File: src/rtl/alu_pkg.sv
// alu_pkg: shared opcode, width and result types
// for the registered ALU and its multiplier.
package alu_pkg;

  localparam int WIDTH_DEF = 8;

  typedef enum logic [2:0] {
    OP_ADD = 3'b000,
    OP_SUB = 3'b001,
    OP_AND = 3'b010,
    OP_OR  = 3'b011,
    OP_XOR = 3'b100,
    OP_SHL = 3'b101,
    OP_SHR = 3'b110,
    OP_MUL = 3'b111
  } op_e;

  typedef struct packed {
    logic                 carry;
    logic [WIDTH_DEF-1:0] out;
  } res_t;

endpackage

File: src/rtl/alu_if.sv
// alu_if: operand/opcode request bundle and
// registered result/flag/ready response.
interface alu_if #(
  parameter int WIDTH = alu_pkg::WIDTH_DEF
) (
  input logic clk,
  input logic nrst
);

  logic [WIDTH-1:0] a;
  logic [WIDTH-1:0] b;
  logic [2:0]       op_code;
  logic             carry;
  logic             ready;
  logic [WIDTH-1:0] out;

  modport master (
    output a, b, op_code,
    input  carry, ready, out
  );

  modport slave (
    input  a, b, op_code,
    output carry, ready, out
  );

endinterface

File: src/rtl/alu_mul_seq.sv
// alu_mul_seq: iterative shift-add unsigned
// multiplier, one partial product per clock.
module alu_mul_seq
  import alu_pkg::*;
#(
  parameter int WIDTH = WIDTH_DEF
) (
  input  logic               clk,
  input  logic               rst,
  input  logic               start,
  input  logic [WIDTH-1:0]   a,
  input  logic [WIDTH-1:0]   b,
  output logic               busy,
  output logic               done,
  output logic [2*WIDTH-1:0] prod
);

  localparam int CW = $clog2(WIDTH + 1);

  logic [2*WIDTH-1:0] mcand_q, mcand_d;
  logic [WIDTH-1:0]   mplier_q, mplier_d;
  logic [2*WIDTH-1:0] prod_q, prod_d;
  logic [CW-1:0]      cnt_q, cnt_d;
  logic               busy_q, busy_d;
  logic               last;

  assign last = (cnt_q == CW'(WIDTH - 1));
  assign busy = busy_q;
  assign prod = prod_d;

  // Load on start, else one add/shift step per cycle;
  // done flags the cycle whose product is final.
  always_comb begin
    mcand_d  = mcand_q;
    mplier_d = mplier_q;
    prod_d   = prod_q;
    cnt_d    = cnt_q;
    busy_d   = busy_q;
    done     = 1'b0;
    if (start) begin
      mcand_d  = {{WIDTH{1'b0}}, a};
      mplier_d = b;
      prod_d   = '0;
      cnt_d    = '0;
      busy_d   = 1'b1;
    end else if (busy_q) begin
      if (mplier_q[0]) begin
        prod_d = prod_q + mcand_q;
      end
      mcand_d  = mcand_q << 1;
      mplier_d = mplier_q >> 1;
      cnt_d    = cnt_q + CW'(1);
      if (last) begin
        busy_d = 1'b0;
        done   = 1'b1;
      end
    end
  end

  // Multiplier state; reset aborts any run.
  always_ff @(posedge clk) begin
    if (rst) begin
      mcand_q  <= '0;
      mplier_q <= '0;
      prod_q   <= '0;
      cnt_q    <= '0;
      busy_q   <= 1'b0;
    end else begin
      mcand_q  <= mcand_d;
      mplier_q <= mplier_d;
      prod_q   <= prod_d;
      cnt_q    <= cnt_d;
      busy_q   <= busy_d;
    end
  end

endmodule

File: src/rtl/alu_core.sv
// alu_core: registered ALU, single-cycle ops plus
// a WIDTH-cycle multiply; ready gates acceptance.
module alu_core
  import alu_pkg::*;
#(
  parameter int WIDTH = WIDTH_DEF
) (
  input logic  clk,
  input logic  nrst,
  alu_if.slave bus
);

  logic [WIDTH-1:0]   out_q, out_d;
  logic               carry_q, carry_d;
  logic               ready_q, ready_d;
  logic [WIDTH:0]     sum;
  logic [WIDTH:0]     diff;
  logic               mul_start;
  logic               mul_busy;
  logic               mul_done;
  logic [2*WIDTH-1:0] mul_prod;
  op_e                op;

  assign op   = op_e'(bus.op_code);
  assign sum  = {1'b0, bus.a} + {1'b0, bus.b};
  assign diff = {1'b0, bus.a} - {1'b0, bus.b};

  alu_mul_seq #(
    .WIDTH (WIDTH)
  ) u_mul (
    .clk   (clk),
    .rst   (nrst),
    .start (mul_start),
    .a     (bus.a),
    .b     (bus.b),
    .busy  (mul_busy),
    .done  (mul_done),
    .prod  (mul_prod)
  );

  // Decode accepted op; MUL drops ready until the
  // multiplier reports its final product.
  always_comb begin
    out_d     = out_q;
    carry_d   = carry_q;
    ready_d   = ready_q;
    mul_start = 1'b0;
    if (ready_q) begin
      unique case (op)
        OP_ADD: begin
          out_d   = sum[WIDTH-1:0];
          carry_d = sum[WIDTH];
        end
        OP_SUB: begin
          out_d   = diff[WIDTH-1:0];
          carry_d = diff[WIDTH];
        end
        OP_AND: begin
          out_d   = bus.a & bus.b;
          carry_d = 1'b0;
        end
        OP_OR: begin
          out_d   = bus.a | bus.b;
          carry_d = 1'b0;
        end
        OP_XOR: begin
          out_d   = bus.a ^ bus.b;
          carry_d = 1'b0;
        end
        OP_SHL: begin
          out_d   = bus.a << 1;
          carry_d = bus.a[WIDTH-1];
        end
        OP_SHR: begin
          out_d   = bus.a >> 1;
          carry_d = bus.a[0];
        end
        OP_MUL: begin
          mul_start = 1'b1;
          ready_d   = 1'b0;
        end
      endcase
    end
    if (mul_done) begin
      out_d   = mul_prod[WIDTH-1:0];
      carry_d = |mul_prod[2*WIDTH-1:WIDTH];
      ready_d = 1'b1;
    end
  end

  // Result, flag and ready registers.
  always_ff @(posedge clk) begin
    if (nrst) begin
      out_q   <= '0;
      carry_q <= 1'b0;
      ready_q <= 1'b1;
    end else begin
      out_q   <= out_d;
      carry_q <= carry_d;
      ready_q <= ready_d;
    end
  end

  assign bus.out   = out_q;
  assign bus.carry = carry_q;
  assign bus.ready = ready_q;

  logic unused_busy;
  assign unused_busy = mul_busy;

endmodule

File: src/flat_wrapper.sv
// flat-port wrapper written by rule: the top's interface ports become plain ports
module alu_core_flat import alu_pkg::*;
#(
  parameter int WIDTH = WIDTH_DEF
)
  (clk, nrst, bus_a, bus_b, bus_op_code, bus_carry, bus_ready, bus_out);
  alu_if #(.WIDTH(WIDTH)) bus_i (.clk(clk), .nrst(nrst));
  input logic clk;
  input logic nrst;
  input wire logic [$bits(bus_i.a)-1:0] bus_a;
  input wire logic [$bits(bus_i.b)-1:0] bus_b;
  input wire logic [$bits(bus_i.op_code)-1:0] bus_op_code;
  output wire logic [$bits(bus_i.carry)-1:0] bus_carry;
  output wire logic [$bits(bus_i.ready)-1:0] bus_ready;
  output wire logic [$bits(bus_i.out)-1:0] bus_out;
  assign bus_i.a = bus_a;
  assign bus_i.b = bus_b;
  assign bus_i.op_code = bus_op_code;
  assign bus_carry = bus_i.carry;
  assign bus_ready = bus_i.ready;
  assign bus_out = bus_i.out;
  alu_core #(.WIDTH(WIDTH)) u_core (.clk(clk), .nrst(nrst), .bus(bus_i));
endmodule
File: config.mk
export PLATFORM = asap7
export DESIGN_NAME = alu_core_flat
export DESIGN_NICKNAME = d
export VERILOG_FILES = /design/src/rtl/alu_pkg.sv /design/src/rtl/alu_if.sv /design/src/rtl/alu_mul_seq.sv /design/src/rtl/alu_core.sv /design/src/flat_wrapper.sv
export SDC_FILE = /design/constraint.sdc
export NUM_CORES = 1
export LEC_CHECK = 0
export BUFFER_PORTS_ARGS = -buffer_cell BUFx4_ASAP7_75t_R
export CAP_MARGIN = 20
export CORE_MARGIN = 1
export CORE_UTILIZATION = 67
export CORNER = BC
export CTS_CLUSTER_DIAMETER = 15
export DETAILED_ROUTE_END_ITERATION = 8
export MAX_ROUTING_LAYER = M5
export PLACE_DENSITY = 0.88
export SKIP_LAST_GASP = 1
export SLEW_MARGIN = 20
export SYNTH_ARGS = -nofsm -noshare
export SYNTH_HDL_FRONTEND = slang
export SYNTH_SLANG_ARGS = --single-unit
File: constraint.sdc
# times in ps, capacitances in fF
create_clock -name clk -period 960 [get_ports clk]
set_clock_uncertainty 15 [all_clocks]
set_input_delay 96 -clock clk [delete_from_list [all_inputs] [get_ports clk]]
set_output_delay 96 -clock clk [all_outputs]
set_load 3 [all_outputs]
==> flow_summary.yaml, run 1 <==
worst_setup_path:
  slowest_stage: "DFFHQNx1"
  path_max_fanout: 26
  required_ps: 993
  end_kind: "flip-flop"
  crit_arrival_ps: 427
  critPathKind: "reg2reg"
  path_cells: "NOR2x1 > NAND2x1 > OR4x1 > OR3x1 > AND5x1 > AO21x1 > OR4x1 > OR4x1 > AO21x2"
  crit_top_cell: "OR4x1"
  startpoint_type: "flip-flop"
  crit_path_max_incr_delay_ps: 103
synth:
  synth_ff_type: "DFFHQNx1"
  synth_nets: 635
  yosysMostFrequentCell: "AND2x2"
  synth-xor-area-share: 0.1065
  synthCells: 606
  synth_compound_area_frac: 0.2677
  ys_async_sr_fraction: 0
  ys_types: 46
  synth_comb_area_leader: "compound AO/OA/AOI/OAI gates"
  synth_area_leaders: "DFFHQNx1 22%, AND2x2 7.7%, OA211x2 7.1%"
  synthSimpleGateAreaFrac: 0.2597
  seq_area_frac_synth: 0.2206
  syn_avg_cell_area_um2: 0.1200
  synthAdderAreaFrac: 0.05856
  synth.top_cell.area_share: 0.2206
  syn_area_um2: 72.70
  yosys.area.top_type: "DFFHQNx1"
  synth_common_cells: "64 x AND2x2, 55 x DFFHQNx1, 55 x INVx1"
  synth-warning-count: 1
  synth_seq_cells: 55
floorplan:
  die_area_um2: 154.2
  die_y_um: 12.42
  io_pins: 31
  initial_core_util: 0.6834
  rows: 38
  die_w_um: 12.42
  core_region_area_um2: 106.4
final_layout:
  drive_gt1_frac: 0.4446
  design_area_um2: 74.97
  antennaDiodeCount: 0
  area_delta_synth_final_pct: 3.129
  fill_cells: 531
  seqCellArea_um2: 16.04
  utilization: 0.7048
  multiInputGateArea_um2: 50.34
  final_nets: 624
power_and_ir_drop:
  peakVddDrop_v: 0.001110
  leakagePower_nw: 52.29
  powerDensity_nw_per_um2: 2823
timing:
  setup_tns_ps: 0
  rsz0062_at_grt: "false"
  max_slew_margin: 0.3790
  timing.fmax_mhz: 2542
  hold_viol: 0
  post-route-period-util: 0.4097
  period_needed_ps: 393.4
  maxSlewViolCount: 0
  tightest_slew_ps: 198.7
  setup_viol: 0
global_route:
  grt_pass1_vias: 4985
  grt_start_max_net_pins: 37
  grt_first_pass_wirelength_um: 2311
  grt_use_total: 0.1495
  grt_overflow: 0
drt:
  viasPerCell: 7.902
  drt_first_pass_iters: 4
  drc: 0
  wirelength_um: 1406
  routedWlPerCell_um: 2.092
  drt_iter0_drc: 150
  antenna_left: 0
  vias: 5310
place:
  hpwl_um: 1063
  dpl_cell_area_um2: 74.07
  port-buffer-count: 30
  routabilityCongestion: 0.6214
cts:
  clkTransAtPathRegs_ps: 43
  cts_sinks: 55
  post_cts_resized: 0
  htreeDepth: 2
  cts_setup_buffers: 0
  clkLatencyLatePin_ps: 48
  tritoncts: "done"
  cts_hold_buf: 0
  clock_path_buffers: 2
  cts_buffers: 5
  ctsRootBufferMaster: "BUFx2"
job:
  drv_cap: 0
min_path:
  hold_path_class: "reg2reg"
run_status:
  status: "complete, no violations"
-- cells by family (layout without fill, tap and decap cells) --
logic type      count (synthesis)  count (layout)
compound gates                166             166
xor+xnor                       48              48
fa+ha+maj                      28              28
buf+inv                       103              93
flops                          55              55
simple gates                  206             206
-- metrics by stage --
step	total power, W	setup slack (ps)	std cells	hold slack (ps)
6_report	0.0002116	566.6	672	28.61
5_1_grt	0.0002173	558.5	672	30.36
4_1_cts	0.0002113	572.8	672	28.37
3_5_place_dp	0.0001708	535.5	664	25.73
3_3_place_gp	0.0001700	538.3	664	25.46
2_1_floorplan	0.0001615	547.8	606	24.04
-- layer usage --
| layer | routed length (um) | track usage | vias to the layer above |
|---|---|---|---|
| M1 | - | - | 2051 |
| M2 | 481 | 0.2426 | 2911 |
| M3 | 774 | 0.2674 | 319 |
| M4 | 121 | 0.01553 | 29 |
| M5 | 28 | 0.02286 | 0 |
| M6 | 0 | - | 0 |
| M7 | 0 | - | - |
-- state kept, by name (all words and copies together), names as in the netlist --
signal                 cells
u_core.bus.carry           1
u_core.bus.out             8
u_core.bus.ready           1
u_core.u_mul.busy          1
u_core.u_mul.cnt_q         4
u_core.u_mul.mcand_q      16
u_core.u_mul.mplier_q      8
u_core.u_mul.prod_q       16
-- layout by cell type, fill, tap and decap left out, types with 11 or more instances in the layout --
cell      instances
AND2x2           64
DFFHQNx1         55
MAJx2            20
XOR2x2           17
INVx1            55
OR4x1            11
OA21x2           19
AO21x1           51
AND3x1           22
OA211x2          44
XNOR2x2          28
BUFx4            30
NAND2x1          39
NOR2x1           18
OR2x2            16
OR3x1            18
-- layout make-up --
class,count,area share
Sequential cell,55,0.2139
Clock inverter,3,0.007196
Inverter,55,0.03209
Tap cell,76,0.02956
Timing Repair Buffer,30,0.04084
Clock buffer,5,0.004862
Multi-Input combinational cell,448,0.6715
-- report_power, final --
group / internal [W] / switching [W] / total (W)
Clock: 0.0000107 / 0.0000327 / 0.0000434
Combinational: 0.0000375 / 0.0000327 / 0.0000703
Sequential: 0.0000925 / 0.00000542 / 0.0000979
-- worst max-delay path: cells and delay by family (launching register included) --
family	cells	cell delay, ps
simple gates	7	234
compound gates	2	35
flops	1	103
-- path summary, 6_finish.rpt --
check | start | end | slack [ps] | cells after the start
worst max register to register | u_core.u_mul.busy | u_core.bus.carry | 567 | 9
worst min register to register | u_core.bus.out[0] | u_core.bus.out[0] | 29 | 1
worst min-delay path | u_core.bus.out[0] | u_core.bus.out[0] | 29 | 1
worst max-delay path | u_core.u_mul.busy | u_core.bus.carry | 567 | 9
(Power assumes the default switching activity.)
==> run 2: changes to the inputs <==
- CORE_UTILIZATION: 67 -> 62
- PLACE_DENSITY: 0.88 -> 0.83
- clock period: 960 -> 395 ps (I/O delays scaled with it)
==> run 2 against run 1 <==
Net effect: final area increased by 0.43%; first-iteration DRC count is 33% lower; sequential cell count unchanged; routed wire length rose by 2.1%; critical endpoint unchanged; die area increased by 6.7%; setup slack worse by 500 ps; sequential share of layout area fell by 0.091 points; largest cell class unchanged; final cell count increased by 1.0%; core utilization decreased by 4.3 points; total power grew 140%; clock power up 140%; via count fell by 0.43%.
==> flow_summary.yaml, run 2 (synthesized netlist as in run 1, its figures left out) <==
run_status:
  status: "complete, no violations"
drt:
  vias: 5287
  wl_m4_um: 101
  drt_first_pass_iters: 4
  wirelength_um: 1435
  drc: 0
  routedWlPerCell_um: 2.113
  antenna_left: 0
  dr_wl_m3_um: 777
  viasPerCell: 7.786
  drt_iter0_drc: 101
  wl_m2_um: 524
final_layout:
  antennaDiodeCount: 0
  area_delta_synth_final_pct: 3.570
  layout_commonest_cell: "AND2x2"
  drive_gt1_frac: 0.4493
  utilization: 0.6621
  fin_cells: 679
  fill_cells: 610
  top_regs: "u_core.u_mul.mcand_q x16, u_core.u_mul.prod_q x16"
  final_nets: 630
  final_cell_mix: "64 x AND2x2, 55 x INVx1, 55 x DFFHQNx1"
timing:
  tightest_slew_ps: 102.8
  setup_viol: 0
  layout_setup_ws_ps: 69.81
  maxSlewViolCount: 0
  hold_viol: 0
  max_slew_margin: 0.6788
  period_needed_ps: 325.2
  rsz0062_at_grt: "false"
  setup_tns_ps: 0
  timing.fmax_mhz: 3075
  post-route-period-util: 0.8233
global_route:
  use_m2: 0.2380
  use_m3: 0.2484
  m4_usage: 0.01725
  grt_use_total: 0.1432
  grt_first_pass_wirelength_um: 2375
  grt_pass1_vias: 5029
  grt_overflow: 0
  grt_start_max_net_pins: 27
  top_usage_layer: "M3"
floorplan:
  die_w_um: 12.83
  die_y_um: 12.83
  io_pins: 31
  core_region_area_um2: 113.7
  die_area_um2: 164.6
  rows: 39
  initial_core_util: 0.6392
min_path:
  holdPathStages: 3
  min_to: "u_core.bus.out[5]"
  hold_path_class: "in2reg"
  hp-start: "nrst"
worst_setup_path:
  crit_arrival_ps: 354
  end_kind: "flip-flop"
  rr_startpoint: "u_core.u_mul.mcand_q[0]"
  path_buf_inv: 0
  reg2reg_slack_ps: 70
  path_max_fanout: 5
  path_cells: "NOR2x1 > FAx1 > MAJx2 > MAJx2 > OA211x2 > XNOR2x1 > AND2x2 > XNOR2x2 > OR4x2 > OR4x1 > AO21x2"
  crit_family: "simple AND/OR/NAND/NOR gates"
  slowest_stage: "DFFHQNx1"
  crit_top_cell: "MAJx2"
  crit_path_max_incr_delay_ps: 54
  required_ps: 423
  critPathKind: "reg2reg"
  startpoint_type: "flip-flop"
  reg2reg_to: "u_core.bus.carry"
  r2r_cells: 11
place:
  preCtsSetupSlack_ps: 24.29
  routabilityCongestion: 0.6362
  dp_cells: 671
  hpwl_um: 1118
  port-buffer-count: 30
cts:
  clock_path_buffers: 2
  ctsRootBufferMaster: "BUFx4"
  cts_buffers: 5
  clkTransAtPathRegs_ps: 22
  htreeDepth: 2
  cts_setup_buffers: 0
  tritoncts: "done"
  cts_sinks: 55
  clkLatencyLatePin_ps: 45
power_and_ir_drop:
  powerDensity_nw_per_um2: 6770
  peakVddDrop_v: 0.002956
  leakagePower_nw: 52.82
  finalPower_w: 0.0005097
job:
  drv_cap: 0
-- run 2: changes by cell type in the layout (fill, tap and decap cells not counted) --
cell	previous run	this run
INVx6	1	0
BUFx4	30	35
BUFx3	0	5
CKINVDCx5p33	1	0
INVx5	1	0
INVx3	0	1
BUFx2	5	2
-- run 2: metrics by stage --
stage / hold slack, ps / cell area (um^2)
CTS: 2.724 / 75.29
global route: 2.907 / 75.29
floorplan: 24.04 / 72.70
finish: 4.156 / 75.29
detailed placement: 25.84 / 74.56
global placement: 25.58 / 74.56
-- run 2: report_power, final --
| group | switching, W | leakage (nW) | internal (W) |
|---|---|---|---|
| registers | 0.0000120 | 8.97 | 0.000224 |
| logic | 0.0000812 | 43.4 | 0.0000907 |
| clock network | 0.0000664 | 0.473 | 0.0000354 |
-- run 2: worst max-delay path by stage --
stage          cells past startpoint                 to                     from  slack, ps
3_5_place_dp                      15  u_core.bus.out[6]                 bus_a[0]         24
5_1_grt                           11   u_core.bus.carry  u_core.u_mul.mcand_q[0]         62
2_1_floorplan                     15  u_core.bus.out[6]                 bus_a[0]         39
3_3_place_gp                      15  u_core.bus.out[6]                 bus_a[0]         31
4_1_cts                           11   u_core.bus.carry  u_core.u_mul.mcand_q[0]         70
6_report                          11   u_core.bus.carry  u_core.u_mul.mcand_q[0]         70
-- run 2: cell type report --
type / count / area, um^2 / area share
Sequential cell: 55 / 16.04 / 0.2130
Clock inverter: 1 / 0.07290 / 0.0009682
Clock buffer: 6 / 0.5832 / 0.007746
Multi-Input combinational cell: 448 / 50.34 / 0.6687
Timing Repair Buffer: 36 / 3.572 / 0.04744
Tap cell: 78 / 2.274 / 0.03021
Inverter: 55 / 2.406 / 0.03195
-- run 2: worst min-delay path, cell delays in order --
cell	delay (ps)
BUFx2	10
BUFx4	20
AOI21x1	7
-- run 2: layer usage --
layer  up-vias  share of wire
M4          30          0.070
M7           -              0
M1        2062              -
M6           0              0
M3         250           0.54
M2        2945           0.37
M5           0          0.022
-- run 2: what timing repair did --
action,CTS,global route
resized for setup,0,0
endpoints found under the setup margin,0,0
endpoints found under the hold margin,3,0
hold buffers,1,0
==> run 3: changes to the inputs <==
- clock period: 395 -> 300 ps (I/O delays scaled with it)
==> run 3 against run 2 <==
Net effect: global-route usage increased by 0.45 points; critical path depth unchanged; setup slack got worse by 73 ps; sequential power increased by 30%; largest cell class unchanged; non-clock buffer count increased by 49; total power increased by 39%; sequential share of layout area decreased by 1.2 points; combinational power increased by 44%; largest power group unchanged; worst hold slack got worse by 0.89 ps; the run now ends with negative setup slack unresolved; sequential cell count unchanged; final cell count increased by 7.4%.
==> flow_summary.yaml, run 3 (synthesized netlist as in run 1, its figures left out) <==
floorplan:
  die_w_um: 12.83
  io_pins: 31
  rows: 39
  core_region_area_um2: 113.7
  die_area_um2: 164.6
  initial_core_util: 0.6392
  die_y_um: 12.83
power_and_ir_drop:
  switching_power_w: 0.0002253
  peakVddDrop_v: 0.005272
  internal_power_w: 0.0004809
  powerDensity_nw_per_um2: 8848
  p_sw_frac: 0.3190
  seq_power_share: 0.435
  p_comb_frac: 0.350
  leakagePower_nw: 58.43
  clock_power_share: 0.216
global_route:
  grt_start_max_net_pins: 23
  grt_pass1_vias: 5226
  grt_first_pass_wirelength_um: 2436
  grt_overflow: 0
  grt_use_total: 0.1477
run_status:
  status: "complete, but fails checks"
  violations: "negative setup slack"
final_layout:
  top_regs: "u_core.u_mul.mcand_q x16, u_core.u_mul.prod_q x16"
  fill_cells: 585
  multiInputGateArea_um2: 50.40
  area_delta_synth_final_pct: 9.807
  seqCellArea_um2: 16.04
  final_nets: 679
  antennaDiodeCount: 0
  final_cell_mix: "64 x AND2x2, 55 x DFFHQNx1, 53 x BUFx3"
  utilization: 0.7019
  design_area_um2: 79.83
  layout_commonest_cell: "AND2x2"
  drive_gt1_frac: 0.4977
timing:
  maxSlewViolCount: 0
  setup_viol: 1
  rsz0062_at_grt: "true"
  period_needed_ps: 303.2
  max_slew_margin: 0.7680
  hold_viol: 0
  post-route-period-util: 1.011
  timing.fmax_mhz: 3298
  layout_setup_ws_ps: -3.239
  tightest_slew_ps: 74.26
  holdWs_ps: 3.267
drt:
  viasPerCell: 7.595
  drt_iter0_drc: 135
  vias: 5537
  drt_first_pass_iters: 4
  routedWlPerCell_um: 2.081
  antenna_left: 0
  wirelength_um: 1517
  drc: 0
place:
  routabilityCongestion: 0.6013
  hpwl_um: 1183
  port-buffer-count: 30
  dpl_cell_area_um2: 78.76
cts:
  clkLatencyLatePin_ps: 46
  clock_path_buffers: 2
  cts_sinks: 55
  htreeDepth: 2
  cts_buffers: 5
  clkTransAtPathRegs_ps: 24
  ctsRootBufferMaster: "BUFx4"
  tritoncts: "done"
worst_setup_path:
  path_max_fanout: 3
  startpoint_type: "flip-flop"
  rr_startpoint: "u_core.u_mul.prod_q[0]"
  crit_arrival_ps: 334
  r2r_cells: 11
  end_kind: "flip-flop"
  reg2reg_slack_ps: -3
  reg2reg_to: "u_core.bus.carry"
  critPathKind: "reg2reg"
  required_ps: 331
  startpoint: "u_core.u_mul.prod_q[0]"
min_path:
  min_to: "u_core.u_mul.mplier_q[7]"
  holdPathStages: 3
  hold_path_class: "in2reg"
  hp-start: "bus_b[7]"
job:
  drv_cap: 0
-- run 3: through the flow --
stage / total power (W) / TNS [ps] / instances / worst slack (ps)
after floorplan: 0.0005194 / -56.44 / 606 / -26.11
after global placement: 0.0005600 / -104.9 / 718 / -35.76
after detailed placement: 0.0005628 / -121.0 / 718 / -42.73
after CTS: 0.0007067 / -3.005 / 728 / -3.005
after global routing: 0.0007249 / -8.109 / 729 / -8.109
final: 0.0007063 / -3.239 / 729 / -3.239
-- run 3: area by class of cell --
type | count | area share
multi-input cells | 448 | 0.6314
flip-flops and latches | 55 | 0.2009
repair buffers | 85 | 0.09826
inverters | 55 | 0.03068
well taps | 78 | 0.02849
clock buffers | 6 | 0.007854
clock inverters | 2 | 0.002374
-- run 3: repair_timing --
action	4_1_cts	5_1_grt
pin swaps	0	1
resized for setup	0	1
setup buffers	0	1
hold buffers	2	0
endpoints found under the hold margin	4	0
cloned	0	0
setup endpoints to repair	1	1
-- run 3: worst max-delay path, stage by stage (launching register included) --
cell	delay (ps)
DFFHQNx1	44
NOR2x1	14
FAx1	20
MAJx2	25
MAJx2	22
OA211x2	27
OA211x2	25
AOI21x1	11
XOR2x2	22
OR4x2	30
OR4x1	27
AO21x2	17
-- run 3: layer usage --
metal / global-route usage / wire length, um / vias up
M3: 0.2553 / 814 / 303
M6: - / 0 / 0
M7: - / 0 / -
M2: 0.2474 / 545 / 3040
M1: - / - / 2161
M4: 0.01700 / 123 / 33
M5: 0.02458 / 33 / 0
-- run 3: power by group through the flow --
stage	registers, W	logic (W)	clock network, W
2_1_floorplan	0.000314	0.000205	0
3_3_place_gp	0.000318	0.000242	0
3_5_place_dp	0.000318	0.000245	0
4_1_cts	0.000307	0.000246	0.000154
5_1_grt	0.000308	0.000256	0.000161
6_report	0.000307	0.000247	0.000152
-- run 3: how the worst max path moves through the flow --
stage / endpoint / slack, ps / cells after the start
2_1_floorplan: u_core.bus.out[6] / -26 / 15
3_3_place_gp: u_core.bus.out[6] / -36 / 15
3_5_place_dp: u_core.bus.out[6] / -43 / 15
4_1_cts: u_core.bus.carry / -3 / 11
5_1_grt: u_core.bus.carry / -8 / 11
6_report: u_core.bus.carry / -3 / 11
